<file path="config.mk">
export PLATFORM = asap7
export DESIGN_NAME = fifo_write_control
export DESIGN_NICKNAME = d
export VERILOG_FILES = /design/src/rtl/fifo_write_control.sv
export SDC_FILE = /design/constraint.sdc
export NUM_CORES = 1
export LEC_CHECK = 0
export ABC_AREA = 0
export BUFFER_PORTS_ARGS = -buffer_cell BUFx2_ASAP7_75t_R
export CAP_MARGIN = 20
export CORE_MARGIN = 1
export CORE_UTILIZATION = 40
export CORNER = TC
export DETAILED_ROUTE_END_ITERATION = 7
export MAX_ROUTING_LAYER = M5
export SLEW_MARGIN = 20
export SYNTH_ARGS = -nofsm -noshare
export SYNTH_HDL_FRONTEND = slang
export SYNTH_SLANG_ARGS = --single-unit
</file>
<file path="constraint.sdc">
# times in ps, capacitances in fF
create_clock -name clock -period 690 [get_ports clock]
set_input_delay 0 -clock clock [delete_from_list [all_inputs] [get_ports clock]]
set_output_delay 0 -clock clock [all_outputs]
set_load 10 [all_outputs]
</file>
<file path="src/rtl/fifo_write_control.sv">
// Write-domain half of the CDC FIFO: binary/Gray write pointer, read-pointer
// synchroniser, and the full / almost_full / fill_level / overflow flags.
`timescale 1ns/1ps
module fifo_write_control #(
  parameter int unsigned ADDRESS_WIDTH         = 4,
  parameter int unsigned ALMOST_FULL_THRESHOLD = 12,
  parameter int unsigned SYNC_STAGES           = 2
) (
  input  logic                     clock,
  input  logic                     reset,
  input  logic                     write_valid,
  output logic                     write_ready,
  output logic                     write_enable,
  output logic [ADDRESS_WIDTH-1:0] write_address,
  output logic [ADDRESS_WIDTH:0]   write_pointer_gray,
  input  logic [ADDRESS_WIDTH:0]   read_pointer_gray,
  output logic                     full,
  output logic                     almost_full,
  output logic [ADDRESS_WIDTH:0]   fill_level,
  output logic                     overflow
);

  localparam int unsigned PW = ADDRESS_WIDTH + 1;

  logic [PW-1:0] wbin;
  logic [PW-1:0] wbin_next;
  logic [PW-1:0] wgray_next;
  logic [PW-1:0] rsync;
  logic [PW-1:0] rbin;
  logic [PW-1:0] fill_next;
  logic [PW-1:0] full_match;
  logic [PW-1:0] rq [SYNC_STAGES];
  logic          accept;

  assign accept        = write_valid & ~full;
  assign write_ready   = ~full;
  assign write_enable  = accept;
  assign write_address = wbin[ADDRESS_WIDTH-1:0];

  assign wbin_next  = wbin + PW'(accept);
  assign wgray_next = wbin_next ^ (wbin_next >> 1);
  assign rsync      = rq[SYNC_STAGES-1];

  // Full when the write pointer is exactly one lap ahead: top two Gray bits inverted.
  assign full_match = {~rsync[PW-1:PW-2], rsync[PW-3:0]};
  assign fill_next  = wbin_next - rbin;

  // Gray-to-binary: each binary bit is the XOR of all Gray bits at or above it.
  always_comb begin
    rbin = '0;
    for (int unsigned i = 0; i < PW; i++) begin
      rbin[i] = ^(rsync >> i);
    end
  end

  always_ff @(posedge clock) begin
    if (reset) begin
      wbin               <= '0;
      write_pointer_gray <= '0;
      full               <= 1'b0;
      almost_full        <= 1'b0;
      fill_level         <= '0;
      overflow           <= 1'b0;
      for (int unsigned i = 0; i < SYNC_STAGES; i++) begin
        rq[i] <= '0;
      end
    end else begin
      wbin               <= wbin_next;
      write_pointer_gray <= wgray_next;
      full               <= (wgray_next == full_match);
      fill_level         <= fill_next;
      almost_full        <= (fill_next >= PW'(ALMOST_FULL_THRESHOLD));
      if (write_valid & full) begin
        overflow <= 1'b1;
      end
      rq[0] <= read_pointer_gray;
      for (int unsigned i = 1; i < SYNC_STAGES; i++) begin
        rq[i] <= rq[i-1];
      end
    end
  end

endmodule

</file>
==> Word level (Yosys, flattened, before mapping) <==
Memories as Yosys holds them, arrays and structs flattened.
Index checks and enable logic that the tools add are counted.
{ "totals": {"regBits": 18, "mem_bits_rw": 10, "inputBits": 8, "memories": 1} }
{ "mem_list": {"columns": ["name", "depth", "width", "rd", "rd_clocked_by_memory_dff", "wr", "line_no", "text"], "rows": [
  ["rq", 2, 5, 2, 0, 2, "32", "logic [PW-1:0] rq [SYNC_STAGES];"]
]} }
{ "classes": {"addsub": 2, "n_lt_le_gt_ge": 1, "eq_ne": 1, "mux": 5, "n_bitwise": 7, "reduce_logical": 5} }
{ "ops": {"columns": ["op", "count"], "rows": [
  ["parity 5 bit", 5],
  ["two-way mux 5 bit", 2],
  ["adder 5 x 1 -> 5 bit", 1],
  ["equality test 5 bit", 1],
  [">= comparator 5 x 4 -> 1 bit (second input constant)", 1],
  ["subtractor 5 bit", 1],
  ["bitwise XOR 5 x 4 -> 5 bit", 1],
  ["two-way mux 1 bit", 3],
  ["bitwise AND 1 bit", 2],
  ["NOT 2 bit", 1],
  ["bitwise OR 1 bit", 2],
  ["NOT 1 bit", 1]
]} }

==> Depth between registers and ports, before layout <==
Gate-level depths: netlist of the first run.
{ "logic_depth": {"word_depth": 5, "mapped_depth": 13, "mapped_depth_nobuf": 12} }

==> Least setup slack after synthesis of the first run <==
No wires, ideal clock.
{ "synth_path": {"path_kind": "flip-flop to flip-flop", "from": "reg full", "to": "reg almost_full", "arrival_time_ps": 445.8, "required_time_ps": 671.7, "path_slack_ps": 225.9, "stages_incl_launch_ff": 13, "period_less_slack_ps": 464.1, "path_cell_list": "DFFHQNx1 > NAND2x2 > INVx2 > XNOR2x2 > OR2x2 > BUFx6f > FAx1 > INVx1 > OA211x2 > AO221x2 > OA211x2 > XNOR2x1 > AO22x2"} }
{ "synth_via": {"elab_chain_len": 5} }
{ "synth_lines": {"columns": ["item", "line_no", "text"], "rows": [
  ["from (decl)", "17", "output logic full,"],
  ["from (signal assigned)", "70", "full <= (wgray_next == full_match);"],
  ["NOT 1 bit", "35", "assign accept = write_valid & ~full;"],
  ["bitwise AND 1 bit", "35", null],
  ["net write_enable", "13", "output logic write_enable,"],
  ["adder 5 x 1 -> 5 bit", "40", "assign wbin_next = wbin + PW'(accept);"],
  ["subtractor 5 bit", "46", "assign fill_next = wbin_next - rbin;"],
  [">= comparator 5 x 4 -> 1 bit", "72", "almost_full <= (fill_next >= PW'(ALMOST_FULL_THRESHOLD));"],
  ["to (signal assigned)", "72", null],
  ["to (decl)", "18", "output logic almost_full,"]
]} }
The timed path passes the listed nets, and every way through them passes these cells.
A chain may end at the register's enable or synchronous reset.

==> qor.txt, run 1 <==
wire length of the first global-routing pass - 444 um
sequential fraction of design power - 0.461
worst-case vdd ir drop - 0.000934 V
number of global-route vias before repair - 1,091
worst hold path type - input port to flop
Sw Pwr - 0.0375 mW
fraction of final layout cells with drive strength greater than 1 - 0.526
cell taking the most area after synthesis - DFFHQNx1_ASAP7_75t_R
share of power burned in combinational logic - 0.330
RSZ-0062 raised after global routing - false
switching portion of total power - 0.327
number of flip-flops and latches in the synthesized netlist - 27
post-CTS resize count - 0
Clk network pwr share - 0.209
Sum Neg Setup Slack - 0 ps
arrival time of the worst setup path - 495 ps
leading cell types by count after synthesis - DFFHQNx1_ASAP7_75t_R (27), INVx1_ASAP7_75t_R (21), AND2x2_ASAP7_75t_R (14), NOR2x1_ASAP7_75t_R (13), XNOR2x2_ASAP7_75t_R (13)
count of unresolved DRC violations after routing - 0
Mapped Avg Cell Area - 0.142 um2
Syn Std Cell Area - 17.8 um2
async set-reset flop share out of synthesis - 0
routed length on M2 - 91 um
insertion delay of the later-clocked pin in the worst-skew pair - 51 ps
Leakage Power - 19.0 nW
I/O pin cnt - 27
minimum clock period after layout - 451 ps
hold violation total from the final report - 0
Crit Path Max Fanout - 5
ratio of routed vias to standard cells - 4.88
pre-CTS WS - 241 ps
# diodes - 0
part of the cycle the worst path needs - 0.653
Pre-Repair DR Iteration Count - 4
run status - finished clean
number of maximum-capacitance constraint violations - 0
vias - 1,078
CTS tree - built
routed wire length per instance - 1.18 um
number of buffers created by CTS - 3
cell count after synthesis - 125
clock-pin slew on the worst setup and hold paths - 45 ps
number of distinct library cells after synthesis - 26
area share of the largest cell type after synthesis - 0.443
final layout net count - 184
count of endpoints failing setup in the final report - 0
measured slew at the worst slew-check pin - 89.2 ps
Syn Nets - 135
Power per Cell Area - 5050 nW/um2
number of buffers between clock root and the deepest sink - 2
Yosys warning count - 1
dominant cells by area after synthesis - DFFHQNx1_ASAP7_75t_R (44%), XNOR2x2_ASAP7_75t_R (12%), AND2x2_ASAP7_75t_R (6.9%), NOR2x1_ASAP7_75t_R (6.4%), INVx1_ASAP7_75t_R (5.2%)
signed area change from the synthesized netlist to the final layout - 27.9%
number of H-tree branching levels - 1
final weighted congestion in routability-driven placement - 0.508
most frequent cell on the critical path - XNOR2x1_ASAP7_75t_R
DRC violation total after the first TritonRoute iteration - 25
most common flop cell mapped by yosys - DFFHQNx1_ASAP7_75t_R
FMAX - 2220 MHz
cell at the slowest stage of the critical path - DFFHQNx1_ASAP7_75t_R
fin worst setup slack - 239 ps
sequential cell area fraction in the yosys report - 0.443
Post-DRT Antenna Nets - 0
count of buffers inserted at the top-level ports - 26
grt total ovfl - 0
routed wl M4 - 13 um
Critical Path Start Type - flop
filler instances - 215
Total Routing Usage GR - 0.0605
worst clock skew on the final layout - 5.01 ps
ordered cell list for the critical path - XNOR2x1, XNOR2x1, XNOR2x2, XNOR2x1, OR2x2, FAx1, INVx1, OA211x2, AO221x2, OA211x2, XNOR2x1, AO22x2
most used standard cell by instance count after synthesis - DFFHQNx1_ASAP7_75t_R
final max-slew violation count - 0
Core Region - 42.7 um2
largest net degree at the start of global routing - 16
Die H - 8.67 um
crit-path max cell delay - 70 ps
Int Pwr - 0.0773 mW
master cell of the clock root buffer - BUFx2_ASAP7_75t_R
HPWL after detailed placement - 204 um
number of core rows - 24
M3 layer wire length in the routed design - 139 um
width of the die - 8.67 um
drt total wl - 261 um
Worst slew margin - 0.721
Crit Path Class - flop to flop
count of clock tree sinks - 27
starting density of the core - 0.416
full die area - 75.1 um2
CP required - 735 ps
Worst setup EP type - flop
## power groups by stage
stage | registers [mW] | logic (mW) | clock network (mW)
2_1_floorplan | 0.0549 | 0.0311 | 0
3_3_place_gp | 0.0550 | 0.0359 | 0
3_5_place_dp | 0.0551 | 0.0362 | 0
4_1_cts | 0.0530 | 0.0382 | 0.0249
5_1_grt | 0.0532 | 0.0392 | 0.0261
6_report | 0.0530 | 0.0379 | 0.0240
## worst paths after layout
path                                      startpoint           to  slack [ps]  depth (start not counted)
worst max-delay path                        rq[0][9]  almost_full         239                         12
worst min-delay path            read_pointer_gray[3]     rq[0][3]          10                          5
worst max register to register              rq[0][9]  almost_full         239                         12
worst min register to register              rq[0][0]     rq[0][5]          48                          1
## routing by layer
layer / vias to the layer above / track usage / share of wire
M1: 464 / - / -
M2: 548 / 0.0827 / 0.35
M3: 46 / 0.104 / 0.53
M4: 20 / 0.0130 / 0.050
M5: 0 / 0.0255 / 0.061
M6: 0 / - / 0
M7: - / - / 0
## worst max-delay path: cells and delay by family (launching register included)
kind	cells	cell delay (ps)
buffers and inverters	1	25
flip-flops	1	70
AND/OR/NAND/NOR	1	31
AO/OA/AOI/OAI	4	135
XOR/XNOR	5	160
adder cells (fa/ha/maj)	1	22
## layout make-up
class | instances | area [um2] | area share
sequential | 27 | 7.87 | 0.346
timing repair buffer | 47 | 3.43 | 0.151
clock buffer | 4 | 0.423 | 0.0186
inverter | 22 | 0.977 | 0.0430
multi-input combinational | 73 | 8.63 | 0.380
tap | 48 | 1.40 | 0.0616
## cells by family after synthesis
group	Yosys count	synth area share
and+or+nand+nor	41	0.206
DFF	27	0.443
buffers and inverters	25	0.0714
xor gates and xnor gates	18	0.166
AOI/OAI and AO/OA	12	0.0911
adders and majority gates	2	0.0230
## repair_timing
item	CTS	global route
setup buffers	0	0
hold endpoints to repair	19	0
hold buffers	21	0
## sequential cells by signal (all words and copies together) (netlist names)
name                count
rq                     10
fill_level              5
wbin                    5
write_pointer_gray      4
almost_full             1
full                    1
overflow                1
## metrics by stage
stage               instance area [um2]  hold WS [ps]  power, mW  utilization  instances
floorplan                          17.8         -2.76     0.0861            -        125
global placement                   20.8          22.6     0.0909        0.487        196
detailed placement                 20.8          22.7     0.0912        0.487        196
CTS                                22.7          7.05      0.116        0.532        221
global route                       22.7          4.15      0.118        0.532        221
finish                             22.7          9.71      0.115        0.532        221
## layout by cell type (no fill, tap or decap)
cell type	n
NOR2x1_ASAP7_75t_R	13
XNOR2x1_ASAP7_75t_R	4
AO31x2_ASAP7_75t_R	1
NAND2x1_ASAP7_75t_R	2
AO22x2_ASAP7_75t_R	1
AO221x2_ASAP7_75t_R	1
BUFx2_ASAP7_75t_R	50
OA211x2_ASAP7_75t_R	2
AND3x1_ASAP7_75t_R	4
OR2x2_ASAP7_75t_R	3
AOI21x1_ASAP7_75t_R	1
INVx1_ASAP7_75t_R	21
OA21x2_ASAP7_75t_R	1
INVx2_ASAP7_75t_R	1
OR3x1_ASAP7_75t_R	3
AO21x1_ASAP7_75t_R	3
DFFHQNx1_ASAP7_75t_R	27
OA31x2_ASAP7_75t_R	1
BUFx10_ASAP7_75t_R	1
AND4x1_ASAP7_75t_R	1
XOR2x2_ASAP7_75t_R	1
NAND2x2_ASAP7_75t_R	1
XNOR2x2_ASAP7_75t_R	13
FAx1_ASAP7_75t_R	2
AO221x1_ASAP7_75t_R	1
AND2x2_ASAP7_75t_R	14
Power figures use the tool's default switching activity.
==> run 2: changes to the inputs <==
- clock period: 690 -> 450 ps (I/O delays scaled with it)
==> qor.txt, run 2 (synthesized netlist as in run 1, its figures left out) <==
RSZ-0062 raised after global routing - false (unchanged)
clock-pin slew on the worst setup and hold paths - 44 ps (was 45 ps)
end-of-flow core utilization - 0.534 (was 0.532)
part of the cycle the worst path needs - 0.972 (was 0.653)
Worst slew margin - 0.705 (was 0.721)
Total Routing Usage GR - 0.0643 (was 0.0605)
number of global-route vias before repair - 1,143 (was 1,091)
M4 track demand over resource - 0.0157 (was 0.0130)
pre-CTS WS - 10.2 ps (was 241 ps)
final layout net count - 186 (was 184)
fraction of final layout cells with drive strength greater than 1 - 0.537 (was 0.526)
number of maximum-capacitance constraint violations - 0 (unchanged)
final max-slew violation count - 0 (unchanged)
Post-DRT Antenna Nets - 0 (unchanged)
hold violation total from the final report - 0 (unchanged)
count of clock tree sinks - 27 (unchanged)
run status - finished clean (unchanged)
CP required - 494 ps (was 735 ps)
register ranked first by flip-flop count - rq (unchanged)
highest-count cells in the layout ignoring fill and taps - BUFx2_ASAP7_75t_R (51), DFFHQNx1_ASAP7_75t_R (26), INVx1_ASAP7_75t_R (21), AND2x2_ASAP7_75t_R (14) (was BUFx2_ASAP7_75t_R (50), DFFHQNx1_ASAP7_75t_R (27), INVx1_ASAP7_75t_R (21), AND2x2_ASAP7_75t_R (14))
Crit Path Class - flop to flop (unchanged)
leading cell type in the layout, fill and taps excluded - BUFx2_ASAP7_75t_R (unchanged)
Crit Path Max Fanout - 5 (unchanged)
Largest register FFs - 10 (unchanged)
I/O pin cnt - 27 (unchanged)
full die area - 75.1 um2 (unchanged)
CTS tree - built (unchanged)
HPWL after detailed placement - 209 um (was 204 um)
DP Area - 20.9 um2 (was 20.8 um2)
worst hold path type - input port to flop (unchanged)
count of unresolved DRC violations after routing - 0 (unchanged)
Die H - 8.67 um (unchanged)
minimum hold slack - 9.54 ps (was 9.71 ps)
count of buffers inserted at the top-level ports - 26 (unchanged)
signed area change from the synthesized netlist to the final layout - 28.2% (was 27.9%)
starting density of the core - 0.416 (unchanged)
fin worst setup slack - 12.8 ps (was 239 ps)
# diodes - 0 (unchanged)
routed wire length per instance - 1.22 um (was 1.18 um)
master cell of the clock root buffer - BUFx2_ASAP7_75t_R (unchanged)
Pre-Repair DR Iteration Count - 3 (was 4)
Sum Neg Setup Slack - 0 ps (unchanged)
global routing usage on M3 - 0.110 (was 0.104)
vias - 1,132 (was 1,078)
DRC violation total after the first TritonRoute iteration - 16 (was 25)
FMAX - 2290 MHz (was 2220 MHz)
width of the die - 8.67 um (unchanged)
final standard cell area without fillers - 22.8 um2 (was 22.7 um2)
Core Region - 42.7 um2 (unchanged)
Power per Cell Area - 7470 nW/um2 (was 5050 nW/um2)
number of buffers between clock root and the deepest sink - 2 (unchanged)
Critical Path Start Type - flop (unchanged)
largest net degree at the start of global routing - 15 (was 16)
minimum clock period after layout - 437 ps (was 451 ps)
wire length of the first global-routing pass - 477 um (was 444 um)
measured slew at the worst slew-check pin - 94.3 ps (was 89.2 ps)
number of H-tree branching levels - 1 (unchanged)
final weighted congestion in routability-driven placement - 0.520 (was 0.508)
ratio of routed vias to standard cells - 5.08 (was 4.88)
worst-case vdd ir drop - 0.00137 V (was 0.000934 V)
arrival time of the worst setup path - 481 ps (was 495 ps)
insertion delay of the later-clocked pin in the worst-skew pair - 52 ps (was 51 ps)
count of endpoints failing setup in the final report - 0 (unchanged)
most used routing layer - M3 (unchanged)
drt total wl - 273 um (was 261 um)
Worst setup EP type - flop (unchanged)
leading registers by flop count - rq x10, fill_level x5, wbin x5 (unchanged)
routing usage on M2 - 0.0891 (was 0.0827)
worst clock skew on the final layout - 4.94 ps (was 5.01 ps)
Leakage Power - 19.0 nW (about the same)
number of buffers created by CTS - 3 (unchanged)
grt total ovfl - 0 (unchanged)
number of core rows - 24 (unchanged)
-- run 2: per-layer routing --
metal  up-vias  wire [um]
M1         469          -
M2         600         98
M3          42        145
M4          21         15
M5           0         14
M6           0          0
M7           -          0
-- run 2: final timing paths --
| path | start | end | slack, ps | cells after the start |
|---|---|---|---|---|
| max | rq[0][8] | almost_full | 13 | 12 |
| min | reset | fill_level[2] | 10 | 5 |
| max reg2reg | rq[0][8] | almost_full | 13 | 12 |
| min reg2reg | rq[0][0] | rq[0][5] | 48 | 1 |
-- run 2: layout make-up --
class                   instances  area [um2]
multi-input cells              73        8.63
inverters                      22       0.977
flip-flops and latches         27        7.89
fillers                       236        19.9
repair buffers                 49        3.60
well taps                      48        1.40
clock buffers                   4       0.292
-- run 2: what timing repair did --
action / in CTS / in global routing
setup buffers: 0 / 1
endpoints found under the hold margin: 19 / 0
hold buffers: 21 / 0
setup endpoints to repair: 0 / 2
gates resized for setup: 0 / 0
-- run 2: power breakdown --
group          leakage (nW)  internal (mW)  switching (mW)
sequential             6.12         0.0784         0.00279
combinational          12.6         0.0248          0.0343
clock                 0.273        0.00913          0.0209
-- run 2: worst max-delay path, cell delays in order (launching register included) --
cell and delay, ps:
DFFHQNx1_ASAP7_75t_R 69, XNOR2x1_ASAP7_75t_R 35, XNOR2x1_ASAP7_75t_R 34, XNOR2x2_ASAP7_75t_R 48
XNOR2x1_ASAP7_75t_R 26, OR2x2_ASAP7_75t_R 30, FAx1_ASAP7_75t_R 21, INVx1_ASAP7_75t_R 18
OA211x2_ASAP7_75t_R 40, AO221x2_ASAP7_75t_R 35, OA211x2_ASAP7_75t_R 34, XNOR2x1_ASAP7_75t_R 16
AO22x2_ASAP7_75t_R 23
-- run 2: per-stage QoR --
stage          instances  power (mW)
6_report             223       0.170
5_1_grt              223       0.175
4_1_cts              222       0.171
3_5_place_dp         197       0.141
3_3_place_gp         197       0.140
2_1_floorplan        125       0.132
==> run 3: changes to the inputs <==
- CORE_MARGIN: 1 -> 1.2
- clock period: 450 -> 430 ps (I/O delays scaled with it)
==> qor.txt, run 3 (synthesized netlist as in run 1, its figures left out) <==
CTS tree - built (unchanged)
worst hold path type - input port to flop (unchanged)
CP required - 475 ps (was 494 ps)
fin worst setup slack - 6.46 ps (was 12.8 ps)
signed area change from the synthesized netlist to the final layout - 31.5% (was 28.2%)
number of buffers between clock root and the deepest sink - 2 (unchanged)
starting density of the core - 0.416 (unchanged)
Critical Path Start Type - flop (unchanged)
wire length of the first global-routing pass - 461 um (was 477 um)
register ranked first by flip-flop count - rq (unchanged)
final standard cell area without fillers - 23.4 um2 (was 22.8 um2)
filler instances - 211 (was 236)
number of placed instances, taps included - 200 (was 197)
count of endpoints failing setup in the final report - 0 (unchanged)
worst hold path stage count - 5 (unchanged)
Sum Neg Setup Slack - 0 ps (unchanged)
fraction of final layout cells with drive strength greater than 1 - 0.550 (was 0.537)
count of clock tree sinks - 27 (unchanged)
drt total wl - 279 um (was 273 um)
grt total ovfl - 0 (unchanged)
RSZ-0062 raised after global routing - true (was false)
Leakage Power - 19.9 nW (was 19.0 nW)
Total Routing Usage GR - 0.0593 (was 0.0643)
Power Total - 0.189 mW (was 0.170 mW)
register-to-register path setup slack - 6 ps (was 13 ps)
minimum clock period after layout - 424 ps (was 437 ps)
final max-slew violation count - 0 (unchanged)
largest net degree at the start of global routing - 16 (was 15)
measured slew at the worst slew-check pin - 87.3 ps (was 94.3 ps)
worst clock skew on the final layout - 5.12 ps (was 4.94 ps)
Core Region - 42.7 um2 (unchanged)
end of the worst register-to-register path - almost_full (unchanged)
number of H-tree branching levels - 1 (unchanged)
arrival time of the worst setup path - 468 ps (was 481 ps)
Die H - 9.07 um (was 8.67 um)
leading cell type in the layout, fill and taps excluded - BUFx2_ASAP7_75t_R (unchanged)
number of buffers created by CTS - 3 (unchanged)
ratio of routed vias to standard cells - 4.90 (was 5.08)
routed wire length per instance - 1.22 um (about the same)
highest-count cells in the layout ignoring fill and taps - BUFx2_ASAP7_75t_R (50), DFFHQNx1_ASAP7_75t_R (26), INVx1_ASAP7_75t_R (21), AND2x2_ASAP7_75t_R (14) (was BUFx2_ASAP7_75t_R (51), DFFHQNx1_ASAP7_75t_R (26), INVx1_ASAP7_75t_R (21), AND2x2_ASAP7_75t_R (14))
clock-pin slew on the worst setup and hold paths - 46 ps (was 44 ps)
count of unresolved DRC violations after routing - 0 (unchanged)
post-CTS resize count - 0 (unchanged)
Register-to-Register Path Depth - 12 (unchanged)
Post-DRT Antenna Nets - 0 (unchanged)
Worst slew margin - 0.727 (was 0.705)
number of standard cells in the final layout excluding fillers - 228 (was 223)
Crit Path Class - flop to flop (unchanged)
source of the worst register-to-register timing path - rq[0][9] (was rq[0][8])
FMAX - 2360 MHz (was 2290 MHz)
DP Area - 21.2 um2 (was 20.9 um2)
Largest register FFs - 10 (unchanged)
DRC violation total after the first TritonRoute iteration - 6 (was 16)
final weighted congestion in routability-driven placement - 0.497 (was 0.520)
HPWL after detailed placement - 216 um (was 209 um)
count of buffers inserted at the top-level ports - 26 (unchanged)
number of maximum-capacitance constraint violations - 0 (unchanged)
part of the cycle the worst path needs - 0.985 (was 0.972)
worst-case vdd ir drop - 0.00152 V (was 0.00137 V)
end-of-flow core utilization - 0.547 (was 0.534)
vias - 1,117 (was 1,132)
insertion delay of the later-clocked pin in the worst-skew pair - 51 ps (was 52 ps)
number of core rows - 24 (unchanged)
run status - finished clean (unchanged)
I/O pin cnt - 27 (unchanged)
hold violation total from the final report - 0 (unchanged)
number of global-route vias before repair - 1,098 (was 1,143)
width of the die - 9.07 um (was 8.67 um)
final layout net count - 191 (was 186)
minimum hold slack - 8.88 ps (was 9.54 ps)
Pre-Repair DR Iteration Count - 2 (was 3)
master cell of the clock root buffer - BUFx2_ASAP7_75t_R (unchanged)
Power per Cell Area - 8070 nW/um2 (was 7470 nW/um2)
full die area - 82.2 um2 (was 75.1 um2)
leading registers by flop count - rq x10, fill_level x5, wbin x5 (unchanged)
# diodes - 0 (unchanged)
hold worst-path end - rq[0][2] (was fill_level[2])
Hold Path Origin - read_pointer_gray[2] (was reset)
Worst setup EP type - flop (unchanged)
pre-CTS WS - 3.20 ps (was 10.2 ps)
Crit Path Max Fanout - 4 (was 5)
-- run 3: cell types whose count changed in the layout (fill, tap and decap cells not counted) --
cell	change
BUFx2_ASAP7_75t_R	-1
BUFx3_ASAP7_75t_R	+5
BUFx10_ASAP7_75t_R	+1
INVx2_ASAP7_75t_R	-1
INVx3_ASAP7_75t_R	+1
-- run 3: area by class of cell --
cell class,instances,area [um2],area share
Timing Repair Buffer,54,4.04,0.173
Inverter,22,0.991,0.0424
Sequential cell,27,7.89,0.337
Multi-Input combinational cell,73,8.63,0.369
Tap cell,48,1.40,0.0599
Clock buffer,4,0.423,0.0181
-- run 3: power breakdown --
group          internal (mW)  leakage, nW  total [mW]  switching [mW]
logic                 0.0283         13.3      0.0646          0.0363
clock network         0.0170        0.512      0.0390          0.0220
registers             0.0820         6.12      0.0850         0.00296
-- run 3: how the worst max path moves through the flow --
stage,startpoint,end,cells past startpoint,slack (ps)
after CTS,rq[0][8],almost_full,12,3
final,rq[0][9],almost_full,12,6
after detailed placement,rq[0][8],almost_full,12,3
after global routing,rq[0][9],almost_full,12,-5
after global placement,rq[0][8],almost_full,12,12
after floorplan,rq[0][8],almost_full,13,-14
-- run 3: worst max-delay path: stages, from the launching register on --
cell and delay (ps):
DFFHQNx1_ASAP7_75t_R 69, XNOR2x1_ASAP7_75t_R 32, XNOR2x1_ASAP7_75t_R 28, XNOR2x2_ASAP7_75t_R 43, XNOR2x1_ASAP7_75t_R 24, OR2x2_ASAP7_75t_R 29
FAx1_ASAP7_75t_R 22, INVx1_ASAP7_75t_R 22, OA211x2_ASAP7_75t_R 41, AO221x2_ASAP7_75t_R 36, OA211x2_ASAP7_75t_R 34, XNOR2x1_ASAP7_75t_R 15
AO22x2_ASAP7_75t_R 23
-- run 3: layer usage --
layer  GRT usage  part of all wire  vias to the layer above  routed length, um
M7             -                 0                        -                  0
M6             -                 0                        0                  0
M5        0.0220             0.054                        0                 15
M4        0.0154             0.068                       15                 19
M3        0.0975              0.50                       39                139
M2        0.0861              0.38                      584                105
M1             -                 -                      479                  -
-- run 3: repair_timing --
item                                    in CTS  in global routing
hold buffers                                21                  0
endpoints found under the setup margin       0                  2
endpoints found under the hold margin       19                  0
setup buffers                                0                  3
